--- config.mk ---
export PLATFORM = asap7
export DESIGN_NAME = playfield_scanner_flat
export DESIGN_NICKNAME = d
export VERILOG_FILES = /design/src/rtl/tetris_pkg.sv /design/src/rtl/playfield_scanner_if.sv /design/src/rtl/pix_delay.sv /design/src/rtl/playfield_scanner.sv /design/src/flat_wrapper.sv
export SDC_FILE = /design/constraint.sdc
export NUM_CORES = 1
export LEC_CHECK = 0
export ABC_AREA = 1
export BUFFER_PORTS_ARGS = -buffer_cell BUFx4_ASAP7_75t_R
export CAP_MARGIN = 0
export CORE_MARGIN = 0.5
export CORE_UTILIZATION = 65
export CORNER = TC
export CTS_BUF_LIST = BUFx4_ASAP7_75t_R BUFx8_ASAP7_75t_R
export DETAILED_ROUTE_END_ITERATION = 7
export GPL_TIMING_DRIVEN = 0
export HOLD_SLACK_MARGIN = 8.0
export PLACE_DENSITY = 0.9
export SETUP_SLACK_MARGIN = 5.0
export SYNTH_ARGS = -nofsm -noshare
export SYNTH_HDL_FRONTEND = slang
export SYNTH_HIERARCHICAL = 1
export SYNTH_MINIMUM_KEEP_SIZE = 0
export SYNTH_SLANG_ARGS = --single-unit
--- constraint.sdc ---
# times in ps, capacitances in fF
create_clock -name clk -period 1020 [get_ports clk]
set_input_delay 306 -clock clk [delete_from_list [all_inputs] [get_ports clk]]
set_output_delay 306 -clock clk [all_outputs]
set_load 0.5 [all_outputs]
--- src/rtl/tetris_pkg.sv ---
// Shared Tetris definitions: block-type codes, board geometry defaults and the
// falling-piece descriptor with its 4x4 box hit test.
package tetris_pkg;

  typedef enum logic [2:0] {
    NOBLOCK = 3'd0,
    CYAN    = 3'd1,
    BLUE    = 3'd2,
    YELLOW  = 3'd3,
    GREEN   = 3'd4,
    PURPLE  = 3'd5,
    RED     = 3'd6,
    ORANGE  = 3'd7
  } blk_t;

  localparam int DEF_ORIGIN_X = 220;
  localparam int DEF_ORIGIN_Y = 40;
  localparam int DEF_CELL     = 20;
  localparam int DEF_COLS     = 10;
  localparam int DEF_ROWS     = 20;

  localparam int BOARD_ADDR_W = 8;
  localparam int COORD_W      = 10;
  localparam int BLK_W        = 3;

  typedef struct packed {
    logic signed [4:0] col;
    logic signed [5:0] row;
    logic [15:0]       mask;
    logic [2:0]        ptype;
  } piece_t;

  // Offsets are formed modulo 128; a value in 0..3 has its upper five bits clear,
  // which rejects negative offsets without a signed compare.
  function automatic logic piece_hit(input logic [6:0] row, input logic [6:0] col,
                                     input piece_t pc);
    logic [6:0] pr;
    logic [6:0] pcd;
    pr  = row - {pc.row[5], pc.row};
    pcd = col - {{2{pc.col[4]}}, pc.col};
    if ((pr[6:2] == 5'd0) && (pcd[6:2] == 5'd0)) begin
      piece_hit = pc.mask[{pr[1:0], pcd[1:0]}];
    end else begin
      piece_hit = 1'b0;
    end
  endfunction

endpackage

--- src/rtl/playfield_scanner_if.sv ---
// Pixel stream, falling-piece state and board-RAM port between the video/game
// logic (master) and playfield_scanner (slave).
interface playfield_scanner_if;
  import tetris_pkg::*;

  logic                    pix_en;
  logic [COORD_W-1:0]      x;
  logic [COORD_W-1:0]      y;
  logic                    active_in;
  logic                    hsync_in;
  logic                    vsync_in;
  logic signed [4:0]       piece_col;
  logic signed [5:0]       piece_row;
  logic [15:0]             piece_mask;
  logic [BLK_W-1:0]        piece_type;
  logic [BOARD_ADDR_W-1:0] board_addr;
  logic [BLK_W-1:0]        board_data;
  logic [BLK_W-1:0]        blktype;
  logic                    in_field;
  logic                    cell_edge;
  logic                    active_out;
  logic                    hsync_out;
  logic                    vsync_out;

  modport master (
    output pix_en, x, y, active_in, hsync_in, vsync_in,
    output piece_col, piece_row, piece_mask, piece_type, board_data,
    input  board_addr, blktype, in_field, cell_edge, active_out, hsync_out, vsync_out
  );

  modport slave (
    input  pix_en, x, y, active_in, hsync_in, vsync_in,
    input  piece_col, piece_row, piece_mask, piece_type, board_data,
    output board_addr, blktype, in_field, cell_edge, active_out, hsync_out, vsync_out
  );

endinterface

--- src/rtl/pix_delay.sv ---
// N-deep, W-wide enabled shift register with a per-bit reset value; every stage
// is exposed so callers can tap intermediate alignment points.
module pix_delay #(
  parameter int            N         = 2,
  parameter int            W         = 1,
  parameter logic [W-1:0]  RESET_VAL = '0
) (
  input  logic                clk,
  input  logic                rst_n,
  input  logic                en_i,
  input  logic [W-1:0]        din_i,
  output logic [N-1:0][W-1:0] taps_o
);

  logic [N-1:0][W-1:0] pipe_q;

  // Shift one stage per enabled pixel; hold otherwise.
  always_ff @(posedge clk or negedge rst_n) begin
    if (!rst_n) begin
      pipe_q <= {N{RESET_VAL}};
    end else if (en_i) begin
      pipe_q[0] <= din_i;
      for (int i = 1; i < N; i++) begin
        pipe_q[i] <= pipe_q[i-1];
      end
    end
  end

  assign taps_o = pipe_q;

endmodule

--- src/rtl/playfield_scanner.sv ---
// Pixel-rate playfield scan: counter-based cell addressing, board RAM fetch and
// falling-piece overlay, with sync/flags delayed to stay aligned with blktype.
module playfield_scanner
  import tetris_pkg::*;
#(
  parameter int ORIGIN_X = DEF_ORIGIN_X,
  parameter int ORIGIN_Y = DEF_ORIGIN_Y,
  parameter int CELL     = DEF_CELL,
  parameter int COLS     = DEF_COLS,
  parameter int ROWS     = DEF_ROWS
) (
  input logic                clk,
  input logic                rst_n,
  playfield_scanner_if.slave bus
);

  localparam int SUB_W = $clog2(CELL);
  localparam int COL_W = $clog2(COLS);
  localparam int ROW_W = $clog2(ROWS);

  localparam logic [COORD_W-1:0]      X_LO     = COORD_W'(ORIGIN_X);
  localparam logic [COORD_W-1:0]      X_HI     = COORD_W'(ORIGIN_X + COLS * CELL);
  localparam logic [COORD_W-1:0]      Y_LO     = COORD_W'(ORIGIN_Y);
  localparam logic [COORD_W-1:0]      Y_HI     = COORD_W'(ORIGIN_Y + ROWS * CELL);
  localparam logic [SUB_W-1:0]        SUB_LAST = SUB_W'(CELL - 1);
  localparam logic [BOARD_ADDR_W-1:0] ROW_STEP = BOARD_ADDR_W'(COLS);

  // Delay-line bit layout; syncs idle high.
  localparam int             DL_W   = 5;
  localparam int             DL_ACT = 4;
  localparam int             DL_HS  = 3;
  localparam int             DL_VS  = 2;
  localparam int             DL_IF  = 1;
  localparam int             DL_CE  = 0;
  localparam logic [DL_W-1:0] DL_RST = 5'b01100;

  logic [SUB_W-1:0]        subx_q, subx_d;
  logic [SUB_W-1:0]        suby_q, suby_d;
  logic [COL_W-1:0]        col_q, col_d;
  logic [ROW_W-1:0]        row_q, row_d;
  logic [BOARD_ADDR_W-1:0] row_base_q, row_base_d;
  logic [BOARD_ADDR_W-1:0] board_addr_q, board_addr_d;
  logic                    vsync_prev_q;
  piece_t                  piece_q, piece_d;
  logic [BLK_W-1:0]        blktype_q, blktype_d;

  logic                    in_field_s;
  logic                    cell_edge_s;
  logic                    vsync_fall_s;
  logic                    hit_s;
  logic [DL_W-1:0]         dl_in_s;
  logic [1:0][DL_W-1:0]    dl_taps_s;
  logic                    unused_taps_s;

  // Horizontal cell tracking: restart at the field's left edge, wrap every CELL pixels.
  always_comb begin
    subx_d = subx_q;
    col_d  = col_q;
    if (bus.x == X_LO) begin
      subx_d = '0;
      col_d  = '0;
    end else if (subx_q == SUB_LAST) begin
      subx_d = '0;
      col_d  = col_q + COL_W'(1);
    end else begin
      subx_d = subx_q + SUB_W'(1);
    end
  end

  // Vertical cell tracking: advances once per line on x==0, restarts on the first field line.
  always_comb begin
    suby_d     = suby_q;
    row_d      = row_q;
    row_base_d = row_base_q;
    if (bus.x == '0) begin
      if (bus.y == Y_LO) begin
        suby_d     = '0;
        row_d      = '0;
        row_base_d = '0;
      end else if (suby_q == SUB_LAST) begin
        suby_d     = '0;
        row_d      = row_q + ROW_W'(1);
        row_base_d = row_base_q + ROW_STEP;
      end else begin
        suby_d = suby_q + SUB_W'(1);
      end
    end else begin
      suby_d     = suby_q;
      row_d      = row_q;
      row_base_d = row_base_q;
    end
  end

  // Field window comes straight from x/y so stale counters can never fake it.
  always_comb begin
    in_field_s   = (bus.x >= X_LO) && (bus.x < X_HI) && (bus.y >= Y_LO) && (bus.y < Y_HI);
    cell_edge_s  = in_field_s && ((subx_d == '0) || (suby_d == '0));
    board_addr_d = board_addr_q;
    if (in_field_s) begin
      board_addr_d = row_base_d + BOARD_ADDR_W'(col_d);
    end else begin
      board_addr_d = board_addr_q;
    end
  end

  // Piece inputs are sampled only at the vsync falling edge so a frame never tears.
  always_comb begin
    vsync_fall_s = vsync_prev_q && !bus.vsync_in;
    piece_d      = piece_q;
    if (vsync_fall_s) begin
      piece_d.col   = bus.piece_col;
      piece_d.row   = bus.piece_row;
      piece_d.mask  = bus.piece_mask;
      piece_d.ptype = bus.piece_type;
    end else begin
      piece_d = piece_q;
    end
  end

  // Stage 1: col_q/row_q now describe the pixel whose RAM data is arriving.
  always_comb begin
    hit_s     = piece_hit(7'(row_q), 7'(col_q), piece_q);
    blktype_d = NOBLOCK;
    if (!dl_taps_s[0][DL_IF]) begin
      blktype_d = NOBLOCK;
    end else if (hit_s) begin
      blktype_d = piece_q.ptype;
    end else begin
      blktype_d = bus.board_data;
    end
  end

  // All scan state advances on pix_en only.
  always_ff @(posedge clk or negedge rst_n) begin
    if (!rst_n) begin
      subx_q       <= '0;
      suby_q       <= '0;
      col_q        <= '0;
      row_q        <= '0;
      row_base_q   <= '0;
      board_addr_q <= '0;
      vsync_prev_q <= 1'b1;
      piece_q      <= '0;
      blktype_q    <= '0;
    end else if (bus.pix_en) begin
      subx_q       <= subx_d;
      suby_q       <= suby_d;
      col_q        <= col_d;
      row_q        <= row_d;
      row_base_q   <= row_base_d;
      board_addr_q <= board_addr_d;
      vsync_prev_q <= bus.vsync_in;
      piece_q      <= piece_d;
      blktype_q    <= blktype_d;
    end
  end

  assign dl_in_s = {bus.active_in, bus.hsync_in, bus.vsync_in, in_field_s, cell_edge_s};

  pix_delay #(
    .N         (2),
    .W         (DL_W),
    .RESET_VAL (DL_RST)
  ) u_pix_delay (
    .clk    (clk),
    .rst_n  (rst_n),
    .en_i   (bus.pix_en),
    .din_i  (dl_in_s),
    .taps_o (dl_taps_s)
  );

  assign unused_taps_s = ^{dl_taps_s[0][DL_ACT], dl_taps_s[0][DL_HS],
                           dl_taps_s[0][DL_VS], dl_taps_s[0][DL_CE]};

  assign bus.board_addr = board_addr_q;
  assign bus.blktype    = blktype_q;
  assign bus.in_field   = dl_taps_s[1][DL_IF];
  assign bus.cell_edge  = dl_taps_s[1][DL_CE];
  assign bus.active_out = dl_taps_s[1][DL_ACT];
  assign bus.hsync_out  = dl_taps_s[1][DL_HS];
  assign bus.vsync_out  = dl_taps_s[1][DL_VS];

endmodule

--- src/flat_wrapper.sv ---
// flat-port wrapper written by rule: the top's interface ports become plain ports
module playfield_scanner_flat import tetris_pkg::*;
#(
  parameter int ORIGIN_X = DEF_ORIGIN_X,
  parameter int ORIGIN_Y = DEF_ORIGIN_Y,
  parameter int CELL     = DEF_CELL,
  parameter int COLS     = DEF_COLS,
  parameter int ROWS     = DEF_ROWS
)
  (clk, rst_n, bus_pix_en, bus_x, bus_y, bus_active_in, bus_hsync_in, bus_vsync_in, bus_piece_col, bus_piece_row, bus_piece_mask, bus_piece_type, bus_board_data, bus_board_addr, bus_blktype, bus_in_field, bus_cell_edge, bus_active_out, bus_hsync_out, bus_vsync_out);
  playfield_scanner_if bus_i ();
  input logic clk;
  input logic rst_n;
  input wire logic [$bits(bus_i.pix_en)-1:0] bus_pix_en;
  input wire logic [$bits(bus_i.x)-1:0] bus_x;
  input wire logic [$bits(bus_i.y)-1:0] bus_y;
  input wire logic [$bits(bus_i.active_in)-1:0] bus_active_in;
  input wire logic [$bits(bus_i.hsync_in)-1:0] bus_hsync_in;
  input wire logic [$bits(bus_i.vsync_in)-1:0] bus_vsync_in;
  input wire logic [$bits(bus_i.piece_col)-1:0] bus_piece_col;
  input wire logic [$bits(bus_i.piece_row)-1:0] bus_piece_row;
  input wire logic [$bits(bus_i.piece_mask)-1:0] bus_piece_mask;
  input wire logic [$bits(bus_i.piece_type)-1:0] bus_piece_type;
  input wire logic [$bits(bus_i.board_data)-1:0] bus_board_data;
  output wire logic [$bits(bus_i.board_addr)-1:0] bus_board_addr;
  output wire logic [$bits(bus_i.blktype)-1:0] bus_blktype;
  output wire logic [$bits(bus_i.in_field)-1:0] bus_in_field;
  output wire logic [$bits(bus_i.cell_edge)-1:0] bus_cell_edge;
  output wire logic [$bits(bus_i.active_out)-1:0] bus_active_out;
  output wire logic [$bits(bus_i.hsync_out)-1:0] bus_hsync_out;
  output wire logic [$bits(bus_i.vsync_out)-1:0] bus_vsync_out;
  assign bus_i.pix_en = bus_pix_en;
  assign bus_i.x = bus_x;
  assign bus_i.y = bus_y;
  assign bus_i.active_in = bus_active_in;
  assign bus_i.hsync_in = bus_hsync_in;
  assign bus_i.vsync_in = bus_vsync_in;
  assign bus_i.piece_col = bus_piece_col;
  assign bus_i.piece_row = bus_piece_row;
  assign bus_i.piece_mask = bus_piece_mask;
  assign bus_i.piece_type = bus_piece_type;
  assign bus_i.board_data = bus_board_data;
  assign bus_board_addr = bus_i.board_addr;
  assign bus_blktype = bus_i.blktype;
  assign bus_in_field = bus_i.in_field;
  assign bus_cell_edge = bus_i.cell_edge;
  assign bus_active_out = bus_i.active_out;
  assign bus_hsync_out = bus_i.hsync_out;
  assign bus_vsync_out = bus_i.vsync_out;
  playfield_scanner #(.ORIGIN_X(ORIGIN_X), .ORIGIN_Y(ORIGIN_Y), .CELL(CELL), .COLS(COLS), .ROWS(ROWS)) u_core (.clk(clk), .rst_n(rst_n), .bus(bus_i));
endmodule
--- asap7_excerpts/config.mk ---
# Some lines of asap7/config.mk
# The design's config.mk overrides what is set with ?=.
export DONT_USE_CELLS          = *x1p*_ASAP7* *xp*_ASAP7*
export DONT_USE_CELLS          += SDF* ICG*
export MIN_ROUTING_LAYER       ?= M2
export MIN_CLK_ROUTING_LAYER   ?= M4
export MAX_ROUTING_LAYER       ?= M7
--- asap7_excerpts/tech.lef ---
# Some lines of asap7/lef/asap7_tech_1x_201209.lef
LAYER M1
  TYPE ROUTING ;
  DIRECTION VERTICAL ;
  PITCH 0.036 ;
  WIDTH 0.018 ;
END M1
LAYER M2
  TYPE ROUTING ;
  DIRECTION HORIZONTAL ;
  WIDTH 0.018 ;
  PITCH 0.045 0.036 ;
END M2
LAYER M3
  TYPE ROUTING ;
  DIRECTION VERTICAL ;
  PITCH 0.036 ;
  WIDTH 0.018 ;
END M3
LAYER M4
  TYPE ROUTING ;
  DIRECTION HORIZONTAL ;
  PITCH 0.048 ;
  WIDTH 0.024 ;
END M4
LAYER M5
  TYPE ROUTING ;
  DIRECTION VERTICAL ;
  PITCH 0.048 ;
  WIDTH 0.024 ;
END M5
LAYER M6
  TYPE ROUTING ;
  DIRECTION HORIZONTAL ;
  PITCH 0.064 ;
  WIDTH 0.032 ;
END M6
LAYER M7
  TYPE ROUTING ;
  DIRECTION VERTICAL ;
  PITCH 0.064 ;
  WIDTH 0.032 ;
  TYPE ROUTING ;
  DIRECTION VERTICAL ;
END M7
# Some lines of asap7/lef/asap7sc7p5t_28_R_1x_220121a.lef
SITE asap7sc7p5t
  CLASS CORE ;
  SIZE 0.054 BY 0.270 ;
END asap7sc7p5t
--- asap7_excerpts/setRC.tcl ---
# Some lines of asap7/setRC.tcl
# Resistance in kohm and capacitance in fF, per um of wire. Final timing uses extracted values instead.
set_layer_rc -layer M2 -resistance 4.62311E-02 -capacitance 1.84542E-01
set_layer_rc -layer M3 -resistance 3.63251E-02 -capacitance 1.53955E-01
set_layer_rc -layer M4 -resistance 2.03083E-02 -capacitance 1.89434E-01
set_layer_rc -layer M5 -resistance 1.93005E-02 -capacitance 1.71593E-01
set_layer_rc -layer M6 -resistance 1.18619E-02 -capacitance 1.76146E-01
set_layer_rc -layer M7 -resistance 1.25311E-02 -capacitance 1.47030E-01
set_wire_rc -signal -resistance 3.23151E-02 -capacitance 1.73323E-01
set_wire_rc -clock -resistance 5.13971E-02 -capacitance 1.44549E-01
--- asap7_excerpts/cells.lib ---
/* Parts of the Liberty data used for synthesis and timing (excerpt, values as in the source).
   Cells: for some kinds of gate, the type with the most total area after synthesis (run 1). Some
   cells of the worst setup path after layout (run 1) are included. Delay tables are given for some
   arcs of that path, cut to the rows and columns near its slews and loads. Of an arc's conditions,
   only those that set its delay on the path are kept. The other tables are samples, cut to their
   first index points. Units and nominal conditions, the same in each file, are given once.
   Everything else is left out. */
/* asap7/lib/NLDM/asap7sc7p5t_AO_RVT_TT_nldm_211120.lib.gz */
library (asap7sc7p5t_AO_RVT_TT_nldm_211120) {
  delay_model : table_lookup;
  capacitive_load_unit (1,ff);
  leakage_power_unit : "1pW";
  time_unit : "1ps";
  voltage_unit : "1V";
  nom_temperature : 25;
  nom_voltage : 0.7;
  operating_conditions (PVT_0P7V_25C) {
    process : 1;
    temperature : 25;
    voltage : 0.7;
  }
  cell (AO21x1_ASAP7_75t_R) {
    area : 0.08748;
    leakage_power () {
      value : 121.333;
    }
    pin (Y) {
      direction : output;
      function : "(A1 * A2) + (B)";
    }
    pin (A1) {
      direction : input;
      capacitance : 0.556025;
      rise_capacitance : 0.556025;
      fall_capacitance : 0.547479;
    }
    pin (A2) {
      direction : input;
      capacitance : 0.57002;
      rise_capacitance : 0.57002;
      fall_capacitance : 0.56961;
    }
    pin (B) {
      direction : input;
      capacitance : 0.570737;
      rise_capacitance : 0.56451;
      fall_capacitance : 0.570737;
    }
  }
}
/* asap7/lib/NLDM/asap7sc7p5t_INVBUF_RVT_TT_nldm_220122.lib.gz */
library (asap7sc7p5t_INVBUF_RVT_TT_nldm_211120) {
  lu_table_template (delay_template_7x7_x1) {
    variable_1 : input_net_transition;
    variable_2 : total_output_net_capacitance;
  }
  cell (INVx1_ASAP7_75t_R) {
    area : 0.04374;
    pin (Y) {
      direction : output;
      function : "!A";
      timing () {
        related_pin : "A";
        timing_sense : negative_unate;
        timing_type : combinational;
        cell_rise (delay_template_7x7_x1) {
          index_1 ("40, 80");
          index_2 ("0.72, 1.44");
          values ( \
            "15.6899, 20.6986", \
            "21.0838, 28.1233" \
          );
        }
      }
    }
    pin (A) {
      direction : input;
      capacitance : 0.619928;
      rise_capacitance : 0.619928;
      fall_capacitance : 0.619647;
    }
  }
}
/* asap7/lib/NLDM/asap7sc7p5t_OA_RVT_TT_nldm_211120.lib.gz */
library (asap7sc7p5t_OA_RVT_TT_nldm_211120) {
  cell (OAI21x1_ASAP7_75t_R) {
    area : 0.11664;
    leakage_power () {
      value : 140.085;
    }
    pin (Y) {
      direction : output;
      function : "(!A1 * !A2) + (!B)";
    }
    pin (A1) {
      direction : input;
      capacitance : 1.1124;
      rise_capacitance : 1.1124;
      fall_capacitance : 1.09705;
    }
    pin (A2) {
      direction : input;
      capacitance : 0.952497;
      rise_capacitance : 0.952497;
      fall_capacitance : 0.952422;
    }
    pin (B) {
      direction : input;
      capacitance : 1.25069;
      rise_capacitance : 1.24855;
      fall_capacitance : 1.25069;
    }
  }
}
/* asap7/lib/NLDM/asap7sc7p5t_SEQ_RVT_TT_nldm_220123.lib */
library (asap7sc7p5t_SEQ_RVT_TT_nldm_220123) {
  power_lut_template (passive_power_template_7x1) {
    variable_1 : input_transition_time;
  }
  cell (DFFASRHQNx1_ASAP7_75t_R) {
    area : 0.37908;
    leakage_power () {
      value : 288.555;
    }
    pin (QN) {
      direction : output;
      function : "IQN";
    }
    pin (CLK) {
      direction : input;
      capacitance : 0.462899;
      rise_capacitance : 0.462899;
      fall_capacitance : 0.461096;
      internal_power () {
        when : "(!D * !RESETN * !SETN * !QN)";
        rise_power (passive_power_template_7x1) {
          index_1 ("5, 10, 20");
          values ( \
            "0.267014, 0.264108, 0.259228" \
          );
        }
      }
    }
    pin (D) {
      direction : input;
      capacitance : 0.561679;
      rise_capacitance : 0.561679;
      fall_capacitance : 0.558755;
    }
    pin (RESETN) {
      direction : input;
      capacitance : 0.73979;
      rise_capacitance : 0.73979;
      fall_capacitance : 0.737324;
    }
    pin (SETN) {
      direction : input;
      capacitance : 1.07945;
      rise_capacitance : 1.07724;
      fall_capacitance : 1.07945;
    }
    ff (IQN,IQNN) {
      clear : "!SETN";
      clocked_on : "CLK";
      next_state : "!D";
      preset : "!RESETN";
    }
  }
}
/* asap7/lib/NLDM/asap7sc7p5t_SIMPLE_RVT_TT_nldm_211120.lib.gz */
library (asap7sc7p5t_SIMPLE_RVT_TT_nldm_211120) {
  lu_table_template (delay_template_7x7_x1) {
    variable_1 : input_net_transition;
    variable_2 : total_output_net_capacitance;
  }
  cell (FAx1_ASAP7_75t_R) {
    area : 0.20412;
    pin (CON) {
      direction : output;
      function : "(!A * !B) + (!A * !CI) + (!B * !CI)";
      timing () {
        related_pin : "B";
        timing_sense : negative_unate;
        timing_type : combinational;
        when : "(A * !CI)";
        cell_fall (delay_template_7x7_x1) {
          index_1 ("20, 40");
          index_2 ("1.44, 2.88, 5.76");
          values ( \
            "24.7767, 33.1976, 49.7263", \
            "31.0518, 39.6323, 56.3047" \
          );
        }
      }
    }
    pin (SN) {
      direction : output;
      function : "(A * B * !CI) + (A * !B * CI) + (!A * B * CI) + (!A * !B * !CI)";
    }
    pin (A) {
      direction : input;
      capacitance : 1.82696;
      rise_capacitance : 1.82329;
      fall_capacitance : 1.82696;
    }
    pin (B) {
      direction : input;
      capacitance : 1.99671;
      rise_capacitance : 1.99586;
      fall_capacitance : 1.99671;
    }
    pin (CI) {
      direction : input;
      capacitance : 1.49446;
      rise_capacitance : 1.4923;
      fall_capacitance : 1.49446;
    }
  }
  cell (NAND2x1_ASAP7_75t_R) {
    area : 0.08748;
    leakage_power () {
      value : 91.2355;
    }
    pin (Y) {
      direction : output;
      function : "(!A) + (!B)";
    }
    pin (A) {
      direction : input;
      capacitance : 0.990183;
      rise_capacitance : 0.990183;
      fall_capacitance : 0.953971;
    }
    pin (B) {
      direction : input;
      capacitance : 0.990331;
      rise_capacitance : 0.988843;
      fall_capacitance : 0.990331;
    }
  }
  cell (NAND3x1_ASAP7_75t_R) {
    area : 0.16038;
    pin (Y) {
      direction : output;
      function : "(!A) + (!B) + (!C)";
      timing () {
        related_pin : "A";
        timing_sense : negative_unate;
        timing_type : combinational;
        cell_fall (delay_template_7x7_x1) {
          index_1 ("40, 80");
          index_2 ("0.72, 1.44, 2.88");
          values ( \
            "13.0771, 16.8545, 22.8364", \
            "15.7842, 20.8201, 29.0211" \
          );
        }
      }
    }
    pin (A) {
      direction : input;
      capacitance : 1.29358;
      rise_capacitance : 1.29249;
      fall_capacitance : 1.29358;
    }
    pin (B) {
      direction : input;
      capacitance : 1.26033;
      rise_capacitance : 1.26033;
      fall_capacitance : 1.20717;
    }
    pin (C) {
      direction : input;
      capacitance : 1.208;
      rise_capacitance : 1.208;
      fall_capacitance : 1.14982;
    }
  }
  cell (NOR2x1_ASAP7_75t_R) {
    area : 0.08748;
    leakage_power () {
      value : 82.0628;
    }
    pin (Y) {
      direction : output;
      function : "(!A * !B)";
    }
    pin (A) {
      direction : input;
      capacitance : 1.00136;
      rise_capacitance : 0.963743;
      fall_capacitance : 1.00136;
    }
    pin (B) {
      direction : input;
      capacitance : 1.01718;
      rise_capacitance : 1.01718;
      fall_capacitance : 1.01471;
    }
  }
  cell (NOR2x2_ASAP7_75t_R) {
    area : 0.1458;
    pin (Y) {
      direction : output;
      function : "(!A * !B)";
      timing () {
        related_pin : "A";
        timing_sense : negative_unate;
        timing_type : combinational;
        cell_fall (delay_template_7x7_x1) {
          index_1 ("10, 20, 40, 80");
          index_2 ("1.44, 2.88, 5.76, 11.52, 23.04");
          values ( \
            "10.4477, 12.9059, 17.7242, 27.2258, 45.9804", \
            "13.5865, 16.426, 21.2654, 30.7164, 49.3939", \
            "18.053, 21.9103, 27.9938, 37.7915, 56.8479", \
            "24.284, 29.2631, 37.7358, 50.7992, 71.1425" \
          );
        }
      }
    }
    pin (A) {
      direction : input;
      capacitance : 1.93079;
      rise_capacitance : 1.86264;
      fall_capacitance : 1.93079;
    }
    pin (B) {
      direction : input;
      capacitance : 2.05083;
      rise_capacitance : 2.05083;
      fall_capacitance : 2.04352;
    }
  }
}
**Yosys cells after proc, flatten, opt, wreduce, memory -nomap -nowiden**

Cells that the tools add are included.

- Register bits: 79
- Output and inout port bits: 16
- Input bits: 59
- Logic and storage cells: 65

- Reduce and logical (&&, ||, !) cells: 17
- Add/sub/neg operators: 8
- Muxes and demuxes: 17
- Order comparisons: 5
- Eq/ne operators: 4

Operators with widths:

| cell | number |
|---|---|
| 5-bit 2-to-1 mux | 7 |
| 8-bit 2-to-1 mux | 3 |
| 5-bit zero test | 4 |
| 10-bit by 9-bit less-than comparator with 1-bit output (second input constant) | 2 |
| 5-bit by 1-bit adder with 5-bit output (second input constant) | 3 |
| 10-bit by 6-bit == test with 1-bit output (second input constant) | 1 |
| 10-bit by 8-bit == test with 1-bit output (second input constant) | 1 |
| 5-bit == test (second input constant) | 2 |
| 10-bit by 6-bit >= comparator with 1-bit output (second input constant) | 1 |
| 10-bit by 8-bit >= comparator with 1-bit output (second input constant) | 1 |
| 10-bit zero test | 1 |
| 8-bit by 4-bit adder with 8-bit output | 1 |
| 8-bit by 4-bit adder with 8-bit output (second input constant) | 1 |
| 4-bit 2-to-1 mux | 2 |
| 6-bit by 6-bit subtractor with 7-bit output | 1 |
| 1-bit logical AND | 6 |
| 3-bit 2-to-1 mux | 2 |
| 5-bit by 5-bit subtractor with 6-bit output | 1 |
| 4-bit by 5-bit less-than comparator with 1-bit output (second input constant) | 1 |
| 4-bit by 1-bit adder with 4-bit output (second input constant) | 1 |
| 1-bit binary-select mux with 4-bit select | 1 |
| 2-bit AND reduction | 2 |
| 3-bit AND reduction | 1 |
| 1-bit 2-to-1 mux | 2 |
| 3 further kinds | 3 |

**Longest topological paths before layout**

Gate-level depths: netlist (run 1).

- Depth after elaboration: 7
- Gate-level depth with buffers: 15

**Hierarchy**

Netlist (run 1), hierarchy kept.

By module, submodules not included:

| module | cells an instance | seq. area each (um^2) | area each (um^2) | times used |
|---|---|---|---|---|
| playfield_scanner | 556 | 26.157 | 72.040 | 1 |
| pix_delay | 49 | 3.791 | 7.363 | 1 |

**Worst setup path after synthesis (run 1)**

OpenSTA, ideal clock, no wires.

- Path type: input port to flip-flop
- Start point: in bus_x[0]
- End point: reg u_core.board_addr_q[7], in the netlist u_core/bus.board_addr[7]
- Data arrival time: 597.3 ps
- Slack: 401.5 ps
- Stages on the path: 13
- Path buffers: 0
- Required time: 998.8 ps
- Cell sequence: NOR2x1 NAND2x2 NOR2x2 NAND2x1 AO21x2 NOR2x2 FAx1 INVx1 OAI21x1 AOI21x1 NAND3x1 AOI21x1 NOR2x2

- Elaborated cells between the ends (all ways): 11
- Those cells by class: 1 x add/sub; 2 x order compare; 1 x eq/ne; 2 x mux; 5 x reduce/logical

RTL lines:

| item | RTL line | source |
|---|---|---|
| from (decl) | flat_wrapper.sv:15 | `input wire logic [$bits(bus_i.x)-1:0] bus_x;` |
| 10-bit zero test | playfield_scanner.sv:75 | `if (bus.x == '0) begin` |
| 8-bit 2-to-1 mux | playfield_scanner.sv:75 |  |
| via u_core.row_base_d[1] | playfield_scanner.sv:41 | `logic [BOARD_ADDR_W-1:0] row_base_q, row_base_d;` |
| 8-bit by 4-bit adder with 8-bit output | playfield_scanner.sv:100 | `board_addr_d = row_base_d + BOARD_ADDR_W'(col_d);` |
| to (signal assigned) | playfield_scanner.sv:151 | `board_addr_q <= board_addr_d;` |
| to (decl) | playfield_scanner.sv:42 | `logic [BOARD_ADDR_W-1:0] board_addr_q, board_addr_d;` |

The timed path passes the listed nets, and every way through them passes these cells.
A chain may end at the register's enable or synchronous reset.

**Worst setup path in the final report (run 1)**

- Start point: in bus_x[8]
- End point: reg u_core.board_addr_q[7], in the netlist u_core/bus.board_addr[7]

The elaborated chain is that of the path after synthesis.

**Use of the excerpt's cells after synthesis (run 1)**

Cells by type:

| library cell | number | area (um^2) |
|---|---|---|
| DFFASRHQNx1 | 79 | 29.947 |
| NOR2x1 | 87 | 7.611 |
| AO21x1 | 71 | 6.211 |
| NAND2x1 | 55 | 4.811 |
| OAI21x1 | 41 | 4.782 |
| INVx1 | 84 | 3.674 |
| NOR2x2 | 10 | 1.458 |
| NAND3x1 | 9 | 1.443 |
| FAx1 | 3 | 0.612 |
| other types (30) | 166 | 18.852 |
| all cells | 605 | 79.403 |

**Slew, load and delay along the final worst setup path (run 1)**

With extracted wires. A load is pins plus wire; the timer also models wire resistance, so a delay can differ from the table's value at that load.

- Path type: input port to flip-flop
- Arrival at the input port: 306.0 ps

Arc by arc:

| library cell | pins | edge in and out | input wire delay (ps) | slew at the input (ps) | fanout | load capacitance (fF) | arc delay (ps) |
|---|---|---|---|---|---|---|---|
| BUFx4 | A -> Y | rise -> rise | 0.0 | 0.1 | 2 | 3.57 | 22.9 |
| NOR2x2 | A -> Y | rise -> fall | 0.3 | 15.2 | 2 | 2.61 | 14.2 |
| NAND2x2 | A -> Y | fall -> rise | 0.1 | 15.3 | 2 | 4.64 | 20.4 |
| NOR2x2 | A -> Y | rise -> fall | 0.3 | 27.9 | 10 | 13.65 | 34.5 |
| NAND2x2 | A -> Y | fall -> rise | 5.0 | 59.9 | 6 | 6.74 | 39.7 |
| INVx3 | A -> Y | rise -> fall | 1.4 | 47.2 | 4 | 5.58 | 20.1 |
| AO21x2 | B -> Y | fall -> fall | 0.3 | 24.9 | 1 | 2.07 | 31.9 |
| NOR2x2 | B -> Y | fall -> rise | 0.1 | 14.2 | 3 | 3.87 | 16.1 |
| FAx1 | B -> CON | rise -> fall | 0.4 | 24.0 | 3 | 2.55 | 32.5 |
| INVx1 | A -> Y | fall -> rise | 0.1 | 45.8 | 1 | 1.30 | 20.7 |
| OAI21x1 | B -> Y | rise -> fall | 0.1 | 23.4 | 1 | 1.04 | 14.2 |
| AOI21x1 | A2 -> Y | fall -> rise | 0.1 | 15.1 | 5 | 5.45 | 31.2 |
| NAND3x1 | A -> Y | rise -> fall | 0.7 | 56.7 | 2 | 2.22 | 22.2 |
| AOI21x1 | A2 -> Y | fall -> rise | 0.2 | 28.9 | 1 | 2.10 | 21.7 |
| NOR2x2 | B -> Y | rise -> fall | 0.2 | 29.7 | 1 | 0.63 | 11.5 |

- Data arrival time: 669.0 ps
- Required time: 1,076.3 ps
- Slack: 407.3 ps

==> impl_metrics.yaml, run 1 <==
run:
  cap_violations: 0
power_and_ir_drop:
  combPwrFrac_pct: 47.2
  seq_power_share_pct: 36.1
  power_switching_mw: 0.124
  peakVddDrop_mv: 2.45
  swShare_pct: 39.9
  leakage_nw: 66.2
  intPower_mw: 0.186
  clockPowerShare_pct: 16.7
  powerDensity_nw_per_um2: 3300
grt:
  first_global_vias: 5305
  overflow: 0
  grt_max_degree: 80
  grt_use_total_pct: 12.3
  grt_pass1_wl_mm: 2.39
layout:
  stdcell_area_um2: 94.0
  fillCellCount: 569
  area_growth_pct: 18.3
  diodes: 0
  drive_gt1_share_pct: 26.4
  nets: 828
timing:
  tns_ps: 0
  setup_violations: 0
  max_freq_ghz: 1.63
  hold_violations: 0
  fin_skew_ps: 5.22
  rsz0062_at_grt: "false"
  slew_headroom_pct: 32.0
  whs_ps: 55.3
  fin_crit_ps: 613
  fin_crit_sh_pct: 60.1
  tightest_slew_ps: 217
  final-max-slew-violation-count: 0
clock_network:
  post-cts-setup-buffers: 0
  clock-sinks: 79
  cts_tree: "built"
  cts_buffers: 9
  clk_latency_ps: 64
  htreeDepth: 3
  clk_path_buf_depth: 2
  clk_pin_slew_worst_paths_ps: 24
  holdBufCountCts: 0
  cts-resized-gates: 0
  clockRootBuffer: "BUFx4"
detailed_routing:
  drc: 0
  ant_nets: 0
  vias: 5570
  wl_mm: 1.40
  wl_per_cell_um: 1.64
  dr.pass1.iters: 4
  via_per_inst: 6.55
  drtIter0Drc: 128
setup_path:
  cp_max_fo: 10
  critical_path_class: "in -> reg"
  crit_required_ps: 1076
  worstPathArrival_ps: 669
  worstSetupStartpointType: "input pin"
  r2r_setup_slack_ps: 592
  critPathCaptureType: "flip-flop"
place:
  gp_congestion: 0.543
  port-buffer-count: 73
  place_area_um2: 92.6
  dp_hpwl_mm: 1.11
floorplanning:
  die-height_um: 12.1
  die_area_um2: 145
  start_util_pct: 67.1
  chipWidth_um: 12.1
  ios: 75
  coreArea_um2: 118
  rows: 40
synthesis:
  async_flop_share_pct: 100
  ys_warn_count: 34
  synthFlopType: "DFFASRHQNx1"
  synth.distinct_cells: 39
  synth_seq_area_share_pct: 37.7
  syn_area_um2: 79.4
  synth-seq-cells: 79
  synthCells: 605
  avgSynthCellArea_um2: 0.131
status:
  run_status: "complete, no violations"
min_path:
  min_path_type: "reg -> reg"
==> cells in the mapped netlist, drive strengths merged (2+ instances only) <==
| library cell | number | area share (%) |
|---|---|---|
| OR3 | 9 | 0.99 |
| OA21 | 12 | 1.5 |
| XOR2 | 10 | 2.0 |
| BUF | 18 | 2.2 |
| OR2 | 4 | 0.44 |
| TIEHI | 2 | 0.11 |
| OAI21 | 41 | 6.0 |
| AND3 | 12 | 1.3 |
| AO21 | 72 | 8.0 |
| AND2 | 25 | 2.8 |
| NAND3 | 10 | 2.2 |
| AOI21 | 23 | 3.4 |
| FA | 3 | 0.77 |
| DFFASRHQN | 79 | 38 |
| NOR2 | 97 | 11 |
| XNOR2 | 10 | 2.0 |
| NAND2 | 67 | 8.3 |
| AO32 | 3 | 0.44 |
| OAI22 | 4 | 0.73 |
| NOR3 | 5 | 1.3 |
| INV | 94 | 5.5 |
==> registers in the layout, indices dropped and copies added, names as in the netlist <==
register / flops
u_core/col_q: 4
u_core/bus.board_addr: 8
u_core/bus.blktype: 3
u_core/vsync_prev_q: 1
u_core/subx_q: 5
u_core/row_base_q: 8
u_core/row_q: 5
u_core/suby_q: 5
u_core/piece_q: 30
u_core/u_pix_delay/taps_o: 10
==> final cells by class <==
class | instances | area (um2) | share of cell area (%)
Sequential cell | 79 | 29.9 | 31.9
Clock buffer | 11 | 1.12 | 1.19
Multi-Input combinational cell | 412 | 43.3 | 46.1
Clock inverter | 4 | 0.277 | 0.295
Tie cell | 79 | 3.46 | 3.68
Timing Repair Buffer | 73 | 7.45 | 7.93
Tap cell | 80 | 2.33 | 2.48
Buffer | 18 | 1.75 | 1.86
Inverter | 94 | 4.33 | 4.61
==> cell families after synthesis <==
logic type | after synthesis | share of synthesized area [%]
AO/OA/AOI/OAI | 157 | 20.5
XOR/XNOR | 20 | 4.06
adder cells (fa/ha/maj) | 4 | 0.936
buffers and inverters | 112 | 7.66
flip-flops | 79 | 37.7
other | 2 | 0.110
AND/OR/NAND/NOR | 231 | 29.0
==> metrics by stage <==
step / total power [mW] / instances / worst slack (ps) / utilization, %
finish: 0.310 / 850 / 407 / 79.4
global route: 0.321 / 850 / 400 / 79.4
CTS: 0.310 / 850 / 414 / 79.4
detailed placement: 0.260 / 835 / 349 / 78.2
global placement: 0.256 / 835 / 352 / 78.2
floorplan: 0.232 / 682 / 401 / -
==> layout by cell type (no fill, tap or decap), types with 2 or more instances in the layout <==
cell type / instances
OR3x1: 9
INVx3: 3
AOI21x1: 23
AO32x1: 3
OAI22x1: 4
NOR2x2: 10
BUFx2: 12
AO21x1: 71
NOR2x1: 87
OR2x2: 4
NAND2x2: 12
INVx2: 9
BUFx3: 2
DFFASRHQNx1: 79
OA21x2: 12
OAI21x1: 41
FAx1: 3
TIEHIx1: 79
AND3x1: 12
NOR3x1: 3
NAND3x1: 9
BUFx4: 84
NAND2x1: 55
NOR3x2: 2
XOR2x2: 10
INVx1: 84
XNOR2x2: 9
BUFx6f: 3
AND2x2: 24
==> worst paths after layout <==
path	from	endpoint	cells after the start
setup reg to reg	u_core/col_q[1]	u_core/bus.blktype[1]	11
max in group asynchronous	rst_n	u_core/vsync_prev_q	1
setup / recovery	bus_x[8]	u_core/bus.board_addr[7]	15
min in group asynchronous	rst_n	u_core/bus.board_addr[5]	1
hold reg to reg	u_core/u_pix_delay/taps_o[4]	u_core/u_pix_delay/taps_o[4]	1
hold / removal	u_core/u_pix_delay/taps_o[4]	u_core/u_pix_delay/taps_o[4]	1
==> critical path, stage by stage <==
cell     delay [ps]
BUFx4            23
NOR2x2           14
NAND2x2          20
NOR2x2           34
NAND2x2          40
INVx3            20
AO21x2           32
NOR2x2           16
FAx1             32
INVx1            21
OAI21x1          14
AOI21x1          31
NAND3x1          22
AOI21x1          22
NOR2x2           11
==> routing by layer <==
layer	part of all wire [%]	track usage (%)	routed length, um
M7	0	0	0
M6	0	0	0
M5	2.7	3.54	38
M4	10	2.31	140
M3	53	26.0	734
M2	35	28.2	485
==> power by group through the flow <==
stage | Combinational, mW | Sequential [mW] | Clock [mW]
2_1_floorplan | 0.120 | 0.112 | 0
3_3_place_gp | 0.143 | 0.114 | 0
3_5_place_dp | 0.146 | 0.114 | 0
4_1_cts | 0.146 | 0.112 | 0.0521
5_1_grt | 0.153 | 0.113 | 0.0546
6_report | 0.146 | 0.112 | 0.0517
Note: power is estimated with default switching activity, not from simulation.
==> run 2, diff against run 1 <==
--- a/config.mk
+++ b/config.mk
@@ -9,13 +9,13 @@
 export BUFFER_PORTS_ARGS = -buffer_cell BUFx4_ASAP7_75t_R
 export CAP_MARGIN = 0
 export CORE_MARGIN = 0.5
-export CORE_UTILIZATION = 65
+export CORE_UTILIZATION = 55
 export CORNER = TC
 export CTS_BUF_LIST = BUFx4_ASAP7_75t_R BUFx8_ASAP7_75t_R
 export DETAILED_ROUTE_END_ITERATION = 7
 export GPL_TIMING_DRIVEN = 0
 export HOLD_SLACK_MARGIN = 8.0
-export PLACE_DENSITY = 0.9
+export PLACE_DENSITY = 0.82
 export SETUP_SLACK_MARGIN = 5.0
 export SYNTH_ARGS = -nofsm -noshare
 export SYNTH_HDL_FRONTEND = slang
==> constraint.sdc (replaced) <==
# times in ps, capacitances in fF
create_clock -name clk -period 510 [get_ports clk]
set_input_delay 153 -clock clk [delete_from_list [all_inputs] [get_ports clk]]
set_output_delay 153 -clock clk [all_outputs]
set_load 0.5 [all_outputs]
==> impl_metrics.yaml, run 2 (same netlist as run 1, synthesis figures left out) <==
status:
  run_status: "complete, no violations"
floorplanning:
  rows: 44
  ios: 75
  die-height_um: 13.0
  die_area_um2: 169
  start_util_pct: 56.0
  coreArea_um2: 142
  chipWidth_um: 13.0
setup_path:
  critPathCaptureType: "flip-flop"
  worstPathArrival_ps: 509
  crit_path_top_delay_cell: "NAND2x2"
  crit_required_ps: 567
  path_delay_family: "simple AND/OR/NAND/NOR gates"
  cp_max_fo: 10
  slowest_delay_ps: 38
  cp_common_cell: "NOR2x2"
  worstSetupStartpointType: "input pin"
  critical_path_class: "in -> reg"
  worstPathCellList: "BUFx4, NOR2x2, NAND2x2, NOR2x2, NAND2x2, INVx3, AO21x2, NOR2x2, FAx1, INVx1, OAI21x1, AOI21x1, NAND3x1, AOI21x1, NOR2x2"
  critPathBufInv: 3
detailed_routing:
  wl_per_cell_um: 1.58
  ant_nets: 0
  dr.pass1.iters: 3
  drc: 0
  wl_mm: 1.36
  vias: 5436
  drtIter0Drc: 76
  via_per_inst: 6.34
clock_network:
  clockRootBuffer: "BUFx4"
  clk_latency_ps: 63
  cts_buffers: 9
  post-cts-setup-buffers: 0
  holdBufCountCts: 0
  cts-resized-gates: 0
  clk_pin_slew_worst_paths_ps: 22
  cts_tree: "built"
  clk_path_buf_depth: 2
  clock-sinks: 79
  htreeDepth: 3
timing:
  fin_skew_ps: 3.90
  fin_crit_sh_pct: 88.6
  tns_ps: 0
  slew_headroom_pct: 33.2
  setup_violations: 0
  rsz0062_at_grt: "false"
  fin_crit_ps: 452
  tightest_slew_ps: 214
  hold_violations: 0
  max_freq_ghz: 2.21
  final-max-slew-violation-count: 0
layout:
  fin_cells: 858
  largest_register_ff_count: 30
  diodes: 0
  max_flop_register: "u_core/piece_q"
  area_growth_pct: 18.7
  stdcell_area_um2: 94.3
  nets: 828
  most-common-layout-cells: "87 x BUFx4, 87 x NOR2x1, 84 x INVx1"
  drive_gt1_share_pct: 26.4
place:
  placed_cells: 843
  gp_congestion: 0.551
  dp_hpwl_mm: 1.07
  place_area_um2: 92.8
  port-buffer-count: 73
power_and_ir_drop:
  peakVddDrop_mv: 1.95
  powerDensity_nw_per_um2: 6620
  leakage_nw: 66.4
grt:
  grt_use_total_pct: 10.6
  grt_pass1_wl_mm: 2.33
  overflow: 0
  first_global_vias: 5344
  grt_max_degree: 80
run:
  cap_violations: 0
min_path:
  min_path_type: "reg -> reg"
==> run 2: cell type report <==
| class | instances | area [um2] |
|---|---|---|
| tie cells | 79 | 3.46 |
| plain buffers | 18 | 1.75 |
| flip-flops and latches | 79 | 29.9 |
| fillers | 747 | 47.5 |
| inverters | 94 | 4.33 |
| clock buffers | 14 | 1.43 |
| repair buffers | 73 | 7.45 |
| clock inverters | 1 | 0.0729 |
| multi-input cells | 412 | 43.3 |
| well taps | 88 | 2.57 |
==> run 2: routing by layer <==
layer  wire length, um  vias to the layer above  GRT usage [%]
M1                   -                     2145              -
M2                 511                     2967           25.1
M3                 703                      279           21.9
M4                 113                       45           2.51
M5                  26                        0           2.19
M6                   0                        0              0
M7                   0                        -              0
==> run 2: metrics by stage <==
step | hold WS, ps | util (%) | worst slack (ps) | power [mW]
after CTS | 56.0 | 66.5 | 61.2 | 0.625
after global routing | 56.7 | 66.5 | 46.9 | 0.648
after floorplan | 54.6 | - | 44.5 | 0.464
final | 55.7 | 66.5 | 58.3 | 0.624
after global placement | 56.3 | 65.4 | -4.87 | 0.514
after detailed placement | 56.7 | 65.4 | -5.58 | 0.519
==> run 2: worst paths after layout <==
path,endpoint,depth (start not counted),from,slack (ps)
min in group asynchronous,u_core/row_base_q[7],1,rst_n,120
worst max-delay path,u_core/bus.board_addr[7],15,bus_x[8],58
worst min register to register,u_core/u_pix_delay/taps_o[3],1,u_core/u_pix_delay/taps_o[3],56
worst min-delay path,u_core/u_pix_delay/taps_o[3],1,u_core/u_pix_delay/taps_o[3],56
max in group asynchronous,u_core/vsync_prev_q,1,rst_n,286
worst max register to register,u_core/bus.blktype[1],11,u_core/col_q[1],86
==> run 2: power breakdown <==
part	total, mW	switching, mW	leakage, nW	internal, mW
Combinational	0.291	0.148	51.7	0.143
Clock	0.108	0.0588	1.75	0.0497
Sequential	0.224	0.0356	12.9	0.189
